<file path="src/rtl/uart_rx_v2.sv">
// Parametrised UART receiver with synchroniser, parity/frame/break detection and a
// one-entry valid/ready holding register. Define UART_RX_MAJORITY_EN for 2-of-3 bit voting.
module uart_rx_v2 #(
    parameter int SystemClockFreq = 50_000_000,
    parameter int BaudRate        = 115200,
    parameter int DataLength      = 8,
    parameter int ParityEn        = 0,
    parameter int ParityEven      = 0,
    parameter int StopBits        = 1,
    parameter int SyncStages      = 2
) (
    input  logic                  i_clk,
    input  logic                  i_rst_n,
    input  logic                  i_rx,
    output logic [DataLength-1:0] o_rx_data,
    output logic                  o_rx_valid,
    input  logic                  i_rx_ready,
    output logic                  o_parity_err,
    output logic                  o_frame_err,
    output logic                  o_overrun_err,
    output logic                  o_break,
    output logic                  o_busy
);
    localparam int CyclesPerBit = SystemClockFreq / BaudRate;
    localparam int Half         = CyclesPerBit / 2;
    localparam int CntW         = $clog2(CyclesPerBit);
`ifdef UART_RX_MAJORITY_EN
    localparam int DecideAt     = Half + 1;
`else
    localparam int DecideAt     = Half;
`endif
    localparam logic [CntW-1:0] CntMax   = CntW'(CyclesPerBit - 1);
    localparam logic [CntW-1:0] CntDec   = CntW'(DecideAt);
    localparam logic [3:0]      LastData = 4'(DataLength - 1);
    localparam logic [3:0]      LastStop = 4'(StopBits - 1);

    typedef enum logic [2:0] {IDLE, START, DATA, PARITY, STOP, WAIT_IDLE} state_t;

    logic [SyncStages-1:0] sync_reg;
    logic                  rx_s;
    state_t                state_reg, state_next;
    logic [CntW-1:0]       clk_cnt_reg, clk_cnt_next;
    logic [3:0]            bit_cnt_reg, bit_cnt_next;
    logic [DataLength-1:0] shift_reg, shift_next;
    logic                  perr_reg, perr_next;
    logic                  ferr_reg, ferr_next;
    logic                  par_bit_reg, par_bit_next;
    logic                  sample_tick, bit_val, ferr_final, exp_par;
    logic                  deliver, brk_det, handshake;
    logic [DataLength-1:0] data_reg;
    logic                  valid_reg, perr_out_reg, ferr_out_reg, overrun_reg, break_reg;

    assign rx_s        = sync_reg[SyncStages-1];
    assign sample_tick = (clk_cnt_reg == CntDec);

`ifdef UART_RX_MAJORITY_EN
    logic samp_a_reg, samp_b_reg;

    always_ff @(posedge i_clk or negedge i_rst_n) begin
        if (!i_rst_n) begin
            samp_a_reg <= 1'b1;
            samp_b_reg <= 1'b1;
        end else begin
            if (clk_cnt_reg == CntW'(Half - 1)) samp_a_reg <= rx_s;
            if (clk_cnt_reg == CntW'(Half))     samp_b_reg <= rx_s;
        end
    end

    assign bit_val = (samp_a_reg & samp_b_reg) | (samp_a_reg & rx_s) | (samp_b_reg & rx_s);
`else
    assign bit_val = rx_s;
`endif

    always_ff @(posedge i_clk or negedge i_rst_n) begin
        if (!i_rst_n) begin
            sync_reg    <= '1;
            state_reg   <= IDLE;
            clk_cnt_reg <= '0;
            bit_cnt_reg <= '0;
            shift_reg   <= '0;
            perr_reg    <= 1'b0;
            ferr_reg    <= 1'b0;
            par_bit_reg <= 1'b0;
        end else begin
            sync_reg    <= {sync_reg[SyncStages-2:0], i_rx};
            state_reg   <= state_next;
            clk_cnt_reg <= clk_cnt_next;
            bit_cnt_reg <= bit_cnt_next;
            shift_reg   <= shift_next;
            perr_reg    <= perr_next;
            ferr_reg    <= ferr_next;
            par_bit_reg <= par_bit_next;
        end
    end

    always_comb begin
        state_next   = state_reg;
        clk_cnt_next = (clk_cnt_reg == CntMax) ? '0 : clk_cnt_reg + 1'b1;
        bit_cnt_next = bit_cnt_reg;
        shift_next   = shift_reg;
        perr_next    = perr_reg;
        ferr_next    = ferr_reg;
        par_bit_next = par_bit_reg;
        deliver      = 1'b0;
        brk_det      = 1'b0;
        ferr_final   = ferr_reg | ~bit_val;
        exp_par      = (ParityEven != 0) ? ^shift_reg : ~^shift_reg;
        case (state_reg)
            IDLE: begin
                // Per-frame state is cleared here so each frame starts clean.
                clk_cnt_next = '0;
                bit_cnt_next = '0;
                perr_next    = 1'b0;
                ferr_next    = 1'b0;
                par_bit_next = 1'b0;
                if (!rx_s) state_next = START;
            end
            START: begin
                if (sample_tick) state_next = bit_val ? IDLE : DATA;
            end
            DATA: begin
                if (sample_tick) begin
                    shift_next   = {bit_val, shift_reg[DataLength-1:1]};
                    bit_cnt_next = bit_cnt_reg + 1'b1;
                    if (bit_cnt_reg == LastData) begin
                        bit_cnt_next = '0;
                        state_next   = (ParityEn != 0) ? PARITY : STOP;
                    end
                end
            end
            PARITY: begin
                if (sample_tick) begin
                    par_bit_next = bit_val;
                    perr_next    = (bit_val != exp_par);
                    state_next   = STOP;
                end
            end
            STOP: begin
                if (sample_tick) begin
                    ferr_next    = ferr_final;
                    bit_cnt_next = bit_cnt_reg + 1'b1;
                    if (bit_cnt_reg == LastStop) begin
                        // Frame ends at the last stop sample, not at the end of its bit period.
                        if (shift_reg == '0 && !par_bit_reg && ferr_final) begin
                            brk_det    = 1'b1;
                            state_next = WAIT_IDLE;
                        end else begin
                            deliver    = 1'b1;
                            state_next = ferr_final ? WAIT_IDLE : IDLE;
                        end
                    end
                end
            end
            WAIT_IDLE: begin
                if (rx_s) state_next = IDLE;
            end
            default: state_next = IDLE;
        endcase
    end

    assign handshake = valid_reg & i_rx_ready;

    always_ff @(posedge i_clk or negedge i_rst_n) begin
        if (!i_rst_n) begin
            data_reg     <= '0;
            valid_reg    <= 1'b0;
            perr_out_reg <= 1'b0;
            ferr_out_reg <= 1'b0;
            overrun_reg  <= 1'b0;
            break_reg    <= 1'b0;
        end else begin
            break_reg <= brk_det;
            if (deliver) begin
                if (!valid_reg || handshake) begin
                    data_reg     <= shift_reg;
                    perr_out_reg <= perr_reg;
                    ferr_out_reg <= ferr_final;
                    valid_reg    <= 1'b1;
                end else begin
                    overrun_reg  <= 1'b1;
                end
            end else if (handshake) begin
                valid_reg   <= 1'b0;
                overrun_reg <= 1'b0;
            end
        end
    end

    assign o_rx_data     = data_reg;
    assign o_rx_valid    = valid_reg;
    assign o_parity_err  = perr_out_reg;
    assign o_frame_err   = ferr_out_reg;
    assign o_overrun_err = overrun_reg;
    assign o_break       = break_reg;
    assign o_busy        = (state_reg != IDLE);
endmodule

</file>
<file path="config.mk">
export PLATFORM = asap7
export DESIGN_NAME = uart_rx_v2
export DESIGN_NICKNAME = d
export VERILOG_FILES = /design/src/rtl/uart_rx_v2.sv
export SDC_FILE = /design/constraint.sdc
export NUM_CORES = 1
export LEC_CHECK = 0
export BUFFER_PORTS_ARGS = -buffer_cell BUFx4_ASAP7_75t_R
export CAP_MARGIN = 5
export CORE_MARGIN = 1
export CORE_UTILIZATION = 28
export CORNER = WC
export DETAILED_ROUTE_END_ITERATION = 6
export PLACE_DENSITY = 0.55
export SYNTH_ARGS = -nofsm -noshare
export SYNTH_HDL_FRONTEND = slang
export SYNTH_SLANG_ARGS = --single-unit
</file>
<file path="constraint.sdc">
# times in ps, capacitances in fF
create_clock -name i_clk -period 1070 [get_ports i_clk]
set_input_delay 107 -clock i_clk [delete_from_list [all_inputs] [get_ports i_clk]]
set_output_delay 107 -clock i_clk [all_outputs]
set_load 1 [all_outputs]
</file>
==> out/results.ini, run 1 <==
[synth]
ys_seq_area_frac = 0.480
synth_comb_area_leader = simple AND/OR/NAND/NOR gates
synth_xor_area_frac = 0.0536
synthCells = 226
synth-compound-area-share = 0.143
yosysTopAreaCell = DFFASRHQNx1
ys_seq_elements = 42
synth_top_area_frac = 0.480
synth_cell_type_count = 34
yosysWarnings = 1
syn-cell-area_um2 = 33.2
post_synth_fa_ha_maj_area_fraction = 0
syn_area_per_cell_um2 = 0.147
ys_async_sr_fraction = 1.00
ys_top_cells_by_area = DFFASRHQNx1 48%, OA21x2 7.1%, OR4x1 5.2%, NAND2x1 4.7%, INVx1 4.5%
synthFlopType = DFFASRHQNx1
yosys.area_share.simple = 0.237

[clock_tree]
hold_buffers = 0
clock_latency_ps = 82
path_clk_slew_ps = 38
cts_tree = done
cts-root-buf = BUFx4
post_cts_resized = 0
cts.sinks = 42
cts_setup_buffers = 0
cts_made_buffers = 5
cts.htree.levels = 2
clk_path_buf_depth = 2

[placed_design]
dp.cells = 353
io_buffers = 17
post_dp_cell_area_um2 = 37.8
dpl.hpwl_um = 403
gp_congestion = 0.553

[run_status]
status = completed

[power_and_ir_drop]
swShare = 0.302
seqPwrFrac = 0.466
power.share.clock = 0.442
comb_power_share = 0.092
power.leakage_uw = 0.415
p_sw_uw = 14.9
power.total_uw = 49.3
power_density_nw_per_um2 = 1280
irDropWorstVdd_v = 0.000524
p_int_uw = 34.0

[global_route]
grt_pass1_wl_um = 911
grt_pass1_vias = 1911
track_usage = 0.0427
grt.overflow.total = 0
grt_max_degree = 43

[routing]
drc = 0
routedWlPerCell_um = 1.53
first_pass_iters = 3
num_vias = 2101
via_per_inst = 5.82
routed_wl_um = 554
detail-route-antenna-nets = 0
drt_iter0_markers = 118

[finish]
fin_nets = 284
area_delta_synth_final_pct = 16.6
drive_above_1_share = 0.270
postLayoutCellArea_um2 = 38.7
final_core_utilization = 0.330
largest_reg_flops = 9
final_cells = 361
antenna_cells = 0

[setup_path]
critPathArrivalTime_ps = 435
slowest_delay_ps = 125
worst-path-stages = 3
crit_buf_inv = 1
cp_cell_sequence = AND2x2 > NAND2x1 > BUFx4
start_kind = flip-flop
crit_slowest_cell = DFFASRHQNx1
cp_data_required_time_ps = 963
critical_path_class = reg2out
reg2regPathDepth = 5
worst_setup_path_end_kind = output pin
worstPathMaxFanout = 12
crit_family = simple AND/OR/NAND/NOR gates

[timing]
finalHoldViolations = 0
rsz0062_at_grt = false
fin_crit_sh = 0.507
max_freq_mhz = 1840
setup_tns_ps = 0
period_needed_ps = 542
skew_ps = 5.59
tightest_slew_ps = 204
setup_viol = 0
slew_headroom = 0.363
maxSlewViolCount = 0

[min_path]
hold_path_depth = 1
worstHoldPathType = in2reg

[floorplan]
chipWidth_um = 12.9
rows = 40
die_height_um = 12.9
die_area_um2 = 166
fp.coreArea_um2 = 117
start_util = 0.283
design.portCount = 18

[flow_run]
cap_violations = 0

-- synth_stat cells (5+ instances only) --
| cell | n |
|---|---|
| AND3x1 | 13 |
| DFFASRHQNx1 | 42 |
| OA21x2 | 23 |
| OR2x2 | 5 |
| OR4x1 | 17 |
| OAI21x1 | 5 |
| XNOR2x2 | 8 |
| AND2x2 | 8 |
| OR3x1 | 9 |
| INVx1 | 34 |
| NAND2x1 | 18 |
-- stage by stage --
stage,setup WS [ps],hold WS [ps]
after floorplan,639,64.2
after global placement,587,69.9
after CTS,524,29.3
after detailed placement,577,69.0
final,528,31.6
after global routing,505,24.3
-- path summary, 6_finish.rpt --
check	startpoint	endpoint	slack, ps
min in group asynchronous	i_rst_n	o_rx_data[5]	49
worst min-delay path	i_rx	sync_reg[0]	32
max in group asynchronous	i_rst_n	sync_reg[1]	939
worst max register to register	clk_cnt_reg[1]	o_rx_data[3]	571
worst max-delay path	state_reg[1]	o_busy	528
worst min register to register	sync_reg[0]	sync_reg[1]	68
-- per-layer routing --
metal | GRT usage | up-vias | wire length, µm
M1 | - | 823 | -
M2 | 0.104 | 1198 | 250
M3 | 0.0776 | 64 | 257
M4 | 0.0118 | 16 | 28
M5 | 0.0170 | 0 | 17
M6 | 0 | 0 | 0
M7 | 0 | - | 0
-- layout by cell type (no fill, tap or decap), drive strengths merged, types with 5 or more instances in the layout --
cell type / synthesis / layout
DFFASRHQN: 42 / 42
OAI21: 5 / 5
AND2: 8 / 8
BUF: 11 / 23
OR3: 9 / 9
OR2: 5 / 5
AND3: 13 / 13
XNOR2: 9 / 9
INV: 36 / 38
NAND2: 18 / 18
OA21: 23 / 23
TIEHI: 1 / 42
OR4: 17 / 17
-- logic make-up after synthesis --
| family | after synthesis |
|---|---|
| simple gates | 83 |
| buf+inv | 47 |
| compound gates | 42 |
| flops | 42 |
| other cells | 1 |
| xor+xnor | 11 |
-- cell type report --
class	count	area [µm²]
well taps	80	2.33
inverters	36	1.60
repair buffers	17	1.74
fillers	552	78.6
tie cells	42	1.84
clock inverters	2	0.146
multi-input cells	136	14.4
clock buffers	6	0.685
flip-flops and latches	42	15.9
-- power groups by stage --
stage / clock network [µW] / logic (µW) / registers [µW]
CTS: 22.4 / 4.55 / 23.0
global placement: 0 / 4.52 / 23.7
global route: 23.5 / 4.85 / 23.0
finish: 21.8 / 4.53 / 23.0
detailed placement: 0 / 4.55 / 23.7
floorplan: 0 / 2.64 / 23.6
Power figures use the tool's default switching activity.
==> inputs of run 2 (changes only) <==
--- a/config.mk
+++ b/config.mk
@@ -5,13 +5,14 @@
 export SDC_FILE = /design/constraint.sdc
 export NUM_CORES = 1
 export LEC_CHECK = 0
+export ABC_AREA = 1
 export BUFFER_PORTS_ARGS = -buffer_cell BUFx4_ASAP7_75t_R
 export CAP_MARGIN = 5
 export CORE_MARGIN = 1
 export CORE_UTILIZATION = 28
 export CORNER = WC
 export DETAILED_ROUTE_END_ITERATION = 6
-export PLACE_DENSITY = 0.55
+export PLACE_DENSITY = 0.57
 export SYNTH_ARGS = -nofsm -noshare
 export SYNTH_HDL_FRONTEND = slang
 export SYNTH_SLANG_ARGS = --single-unit
==> constraint.sdc (replaced) <==
# times in ps, capacitances in fF
create_clock -name i_clk -period 476 [get_ports i_clk]
set_input_delay 47.6 -clock i_clk [delete_from_list [all_inputs] [get_ports i_clk]]
set_output_delay 47.6 -clock i_clk [all_outputs]
set_load 1 [all_outputs]
==> run 2 against run 1 <==
Effect of this change: register-to-register slack worse by 520 ps; critical endpoint is now o_rx_data[2]; non-clock buffer count up 7; utilization up 0.61 points; critical path depth up 3; routed wire length up 13%; cell area up 19%; synthesized cell count up 21%; sequential cell count unchanged; sequential power up 110%; largest cell class is now multi-input gates; first-iteration DRC count down 60%; synthesized area up 18%.
==> out/results.ini, run 2 <==
[routing]
detail-route-antenna-nets = 0
num_vias = 2408
routedWlPerCell_um = 1.48
first_pass_iters = 3
drt_iter0_markers = 47
via_per_inst = 5.67
routed_wl_um = 627
drc = 0

[timing]
slew_headroom = 0.491
setup_ws_ps = 55.2
whs_ps = 11.5
setup_viol = 0
fin_crit_sh = 0.884
period_needed_ps = 421
tightest_slew_ps = 163
skew_ps = 5.61
max_freq_mhz = 2380
finalHoldViolations = 0
rsz0062_at_grt = false
setup_tns_ps = 0
maxSlewViolCount = 0

[setup_path]
worst_setup_path_end_kind = flip-flop
reg2regPathDepth = 6
start_kind = flip-flop
cp_data_required_time_ps = 527
critPathArrivalTime_ps = 472
critical_path_class = reg2reg
reg2reg_slack_ps = 55
regToRegStartpoint = clk_cnt_reg[6]
crit-reg2reg-capture = o_rx_data[2]
worstPathMaxFanout = 12

[finish]
drive_above_1_share = 0.239
seq_area_um2 = 15.9
antenna_cells = 0
fillCellCount = 652
multiInputGateArea_um2 = 20.5
largest_reg_flops = 9
postLayoutCellArea_um2 = 45.9
layout_common_cells = 42 x DFFASRHQNx1, 42 x TIEHIx1, 40 x OAI21x1
final_core_utilization = 0.336
fin_nets = 342
area_delta_synth_final_pct = 17.1

[clock_tree]
cts.htree.levels = 2
cts_setup_buffers = 0
clock_latency_ps = 83
path_clk_slew_ps = 38
clk_path_buf_depth = 2
cts_made_buffers = 5
cts.sinks = 42
post_cts_resized = 0
cts_tree = done
cts-root-buf = BUFx4

[synth]
ys_top_cells_by_area = DFFASRHQNx1 41%, OAI21x1 12%, NOR2x1 5.8%, NAND2x1 4.7%, NAND2x2 4.1%
synth_most_common_cell = DFFASRHQNx1
yosysWarnings = 1
synthFlopType = DFFASRHQNx1
ys_async_sr_fraction = 1.00
ys_seq_area_frac = 0.406
syn-cell-area_um2 = 39.2
synthCells = 273
ys_seq_elements = 42
syn_area_per_cell_um2 = 0.144
yosysTopAreaCell = DFFASRHQNx1
synth_cell_type_count = 32
synth_top_area_frac = 0.406
synth_commonest_cells = 42 x DFFASRHQNx1, 40 x OAI21x1, 33 x INVx1

[global_route]
m4_usage = 0.0142
track_usage = 0.0436
m3_usage = 0.0806
grt.overflow.total = 0
grt_max_degree = 43
grt_pass1_vias = 2281
grt_busiest_layer = M2
grtUsagem2 = 0.110
grt_pass1_wl_um = 1090

[placed_design]
post_dp_cell_area_um2 = 44.8
dpl.hpwl_um = 483
io_buffers = 17
dp_slack_ps = 58.7
gp_congestion = 0.516

[min_path]
hold_path_depth = 3
min_from = i_rx_ready
whs_endpoint = o_overrun_err
worstHoldPathType = in2reg

[floorplan]
design.portCount = 18
rows = 43
die_height_um = 13.8
start_util = 0.287
fp.coreArea_um2 = 137
die_area_um2 = 191
chipWidth_um = 13.8

[flow_run]
cap_violations = 0

[power_and_ir_drop]
irDropWorstVdd_v = 0.000991
power_density_nw_per_um2 = 2360
power.leakage_uw = 0.535

[run_status]
status = completed

[run 2: cell types whose count changed after synthesis, moves of 5 or more]
cell | before | now
NOR2x2 | 0 | 6
OR4x1 | 17 | 0
OAI21x1 | 5 | 40
AOI21x1 | 1 | 8
AO21x1 | 3 | 17
NOR2x1 | 3 | 26
OR3x1 | 9 | 1
NAND2x2 | 0 | 11
NAND3x1 | 1 | 9
XNOR2x2 | 8 | 2
INVx2 | 2 | 7
OA21x2 | 23 | 3
[run 2: kinds of logic (layout without fill, tap and decap cells)]
group	Yosys count	after routing	share of synthesized area
AOI/OAI and AO/OA	72	72	0.202
xor gates and xnor gates	7	7	0.0286
buffers and inverters	49	74	0.0710
DFF	42	42	0.406
other	1	42	0.00112
and+or+nand+nor	102	102	0.291
[run 2: per-layer routing]
layer | vias up | wire length [µm]
M1 | 960 | -
M3 | 56 | 297
M6 | 0 | 0
M5 | 0 | 7
M2 | 1382 | 293
M4 | 10 | 28
M7 | - | 0
[run 2: worst max path at each step]
stage | startpoint | to | slack [ps] | depth (start not counted)
after CTS | clk_cnt_reg[6] | o_rx_data[2] | 56 | 6
after detailed placement | clk_cnt_reg[6] | o_rx_data[1] | 59 | 6
after global routing | clk_cnt_reg[6] | o_rx_data[2] | 34 | 6
final | clk_cnt_reg[6] | o_rx_data[2] | 55 | 6
after floorplan | clk_cnt_reg[5] | o_rx_data[5] | 81 | 8
after global placement | clk_cnt_reg[6] | o_rx_data[4] | 61 | 6
[run 2: critical path, cell delays in order, from the launching register on]
cell	delay, ps
DFFASRHQNx1	128
NOR2x2	46
NAND3x2	43
NOR2x2	49
NAND3x2	70
OAI21x1	31
OAI21x1	16
[run 2: timing repair]
action | CTS | global route
setup endpoints to repair | 0 | 0
hold endpoints to repair | 41 | 0
hold buffers | 3 | 0
[run 2: power breakdown]
group          internal [µW]  total (µW)  switching, µW
sequential              47.7        48.1          0.361
combinational           1.99        7.60           5.17
clock                   24.4        52.6           28.1
total                   74.1         108           33.6
[run 2: final cells by class]
class / count / area share
clock buffer: 7 / 0.0171
tie: 42 / 0.0400
multi-input combinational: 181 / 0.446
tap: 86 / 0.0546
inverter: 42 / 0.0445
clock inverter: 1 / 0.00222
timing repair buffer: 24 / 0.0489
sequential: 42 / 0.347
[run 2: metrics by stage]
stage	total power, µW	std cells
after floorplan	53.9	314
after global placement	56.9	414
after detailed placement	56.9	414
after CTS	110	425
after global routing	113	425
final	108	425
==> inputs of run 3 (changes only) <==
--- a/config.mk
+++ b/config.mk
@@ -11,6 +11,7 @@
 export CORE_MARGIN = 1
 export CORE_UTILIZATION = 28
 export CORNER = WC
+export CTS_BUF_LIST = BUFx16f_ASAP7_75t_R
 export DETAILED_ROUTE_END_ITERATION = 6
 export PLACE_DENSITY = 0.57
 export SYNTH_ARGS = -nofsm -noshare
==> run 3 against run 2 <==
Effect of this change: global-route usage about the same; count of clock-buffer cells in the layout down 2; non-clock buffer count fell by 3; die area is the same; hold slack lost 6.7 ps; sequential cell count did not move; combinational power down 4.2%; sequential power grew 1%; via count decreased by 1.5%; critical path depth stayed put; utilization increased by 0.51 points.
==> out/results.ini, run 3 (same netlist as run 2, synthesis figures left out) <==
[run_status]
status = completed

[clock_tree]
cts_made_buffers = 5
cts_tree = done
cts.sinks = 42
cts-root-buf = BUFx16f
post_cts_resized = 0
clk_path_buf_depth = 2
cts_setup_buffers = 0
hold_buffers = 0
path_clk_slew_ps = 16
cts.htree.levels = 2
clock_latency_ps = 56

[finish]
layout_common_cells = 42 x DFFASRHQNx1, 42 x TIEHIx1, 40 x OAI21x1
antenna_cells = 0
final_cells = 422
largest_reg_flops = 9
fillCellCount = 650
area_delta_synth_final_pct = 18.8
fin_nets = 339
drive_above_1_share = 0.229

[floorplan]
die_height_um = 13.8
start_util = 0.287
design.portCount = 18
rows = 43
chipWidth_um = 13.8
fp.coreArea_um2 = 137
die_area_um2 = 191

[power_and_ir_drop]
power.leakage_uw = 0.555
power.total_uw = 148
irDropWorstVdd_v = 0.00198
power_density_nw_per_um2 = 3180

[global_route]
grt.overflow.total = 0
grt_max_degree = 43
grt_pass1_wl_um = 1090
grt_pass1_vias = 2272
track_usage = 0.0437

[timing]
finalHoldViolations = 0
fin_crit_sh = 0.880
max_freq_mhz = 2390
skew_ps = 3.46
slew_headroom = 0.493
tightest_slew_ps = 162
setup_tns_ps = 0
setup_viol = 0
period_needed_ps = 419
maxSlewViolCount = 0
rsz0062_at_grt = false

[placed_design]
dp.cells = 414
gp_congestion = 0.516
io_buffers = 17
dpl.hpwl_um = 483

[setup_path]
crit_slowest_cell = DFFASRHQNx1
worst_setup_path_end_kind = flip-flop
cp_data_required_time_ps = 496
slowest_delay_ps = 120
worstPathMaxFanout = 12
critPathArrivalTime_ps = 439
cp_cell_sequence = NOR2x2 > NAND3x2 > NOR2x2 > NAND3x2 > OAI21x1 > OAI21x1
start_kind = flip-flop
crit_family = simple AND/OR/NAND/NOR gates
critical_path_class = reg2reg
crit_buf_inv = 0

[routing]
routed_wl_um = 630
drc = 0
first_pass_iters = 2
num_vias = 2372
via_per_inst = 5.62
routedWlPerCell_um = 1.49
detail-route-antenna-nets = 0
drt_iter0_markers = 46

[min_path]
worstHoldPathType = in2reg

[flow_run]
cap_violations = 0

==> run 3: routing by layer <==
| metal | part of all wire | vias up | global-route usage | wire length [µm] |
|---|---|---|---|---|
| M1 | - | 954 | - | - |
| M2 | 0.47 | 1354 | 0.111 | 294 |
| M3 | 0.48 | 55 | 0.0801 | 301 |
| M4 | 0.041 | 9 | 0.0140 | 26 |
| M5 | 0.011 | 0 | 0.00817 | 7 |
| M6 | 0 | 0 | 0 | 0 |
| M7 | 0 | - | 0 | 0 |
==> run 3: area by class of cell <==
type | count | area [µm²] | share of cell area
repair buffers | 21 | 2.03 | 0.0435
clock buffers | 5 | 1.60 | 0.0344
inverters | 42 | 2.04 | 0.0438
multi-input cells | 181 | 20.5 | 0.439
clock inverters | 3 | 0.204 | 0.00438
well taps | 86 | 2.51 | 0.0538
flip-flops and latches | 42 | 15.9 | 0.342
tie cells | 42 | 1.84 | 0.0394
==> run 3: final timing paths <==
path / endpoint / cells past startpoint / slack, ps / start
worst max-delay path: o_rx_data[2] / 6 / 57 / clk_cnt_reg[6]
worst min-delay path: sync_reg[0] / 1 / 5 / i_rx
worst max register to register: o_rx_data[2] / 6 / 57 / clk_cnt_reg[6]
worst min register to register: sync_reg[1] / 1 / 68 / sync_reg[0]
max in group asynchronous: sync_reg[1] / 1 / 375 / i_rst_n
min in group asynchronous: bit_cnt_reg[2] / 1 / 26 / i_rst_n
==> run 3: worst reg2reg max path, stage by stage, from the launching register on <==
cell	delay [ps]
DFFASRHQNx1	120
NOR2x2	47
NAND3x2	44
NOR2x2	49
NAND3x2	72
OAI21x1	35
OAI21x1	16
==> run 3: through the flow <==
stage / utilization / cell area [µm²] / hold slack [ps] / setup slack (ps)
2_1_floorplan: - / 41.0 / 4.76 / 81.5
3_5_place_dp: 0.328 / 44.8 / 66.2 / 58.7
6_report: 0.341 / 46.6 / 4.86 / 57.1
5_1_grt: 0.341 / 46.6 / 3.06 / 36.9
3_3_place_gp: 0.328 / 44.8 / 66.1 / 60.9
4_1_cts: 0.341 / 46.6 / 4.22 / 58.7
==> run 3: where the power goes <==
part / total, µW / switching, µW / leakage, µW / internal [µW]
combinational: 7.28 / 5.10 / 0.436 / 1.75
sequential: 48.8 / 0.361 / 0.0812 / 48.3
clock: 92.0 / 33.6 / 0.0382 / 58.4
total: 148 / 39.0 / 0.555 / 108
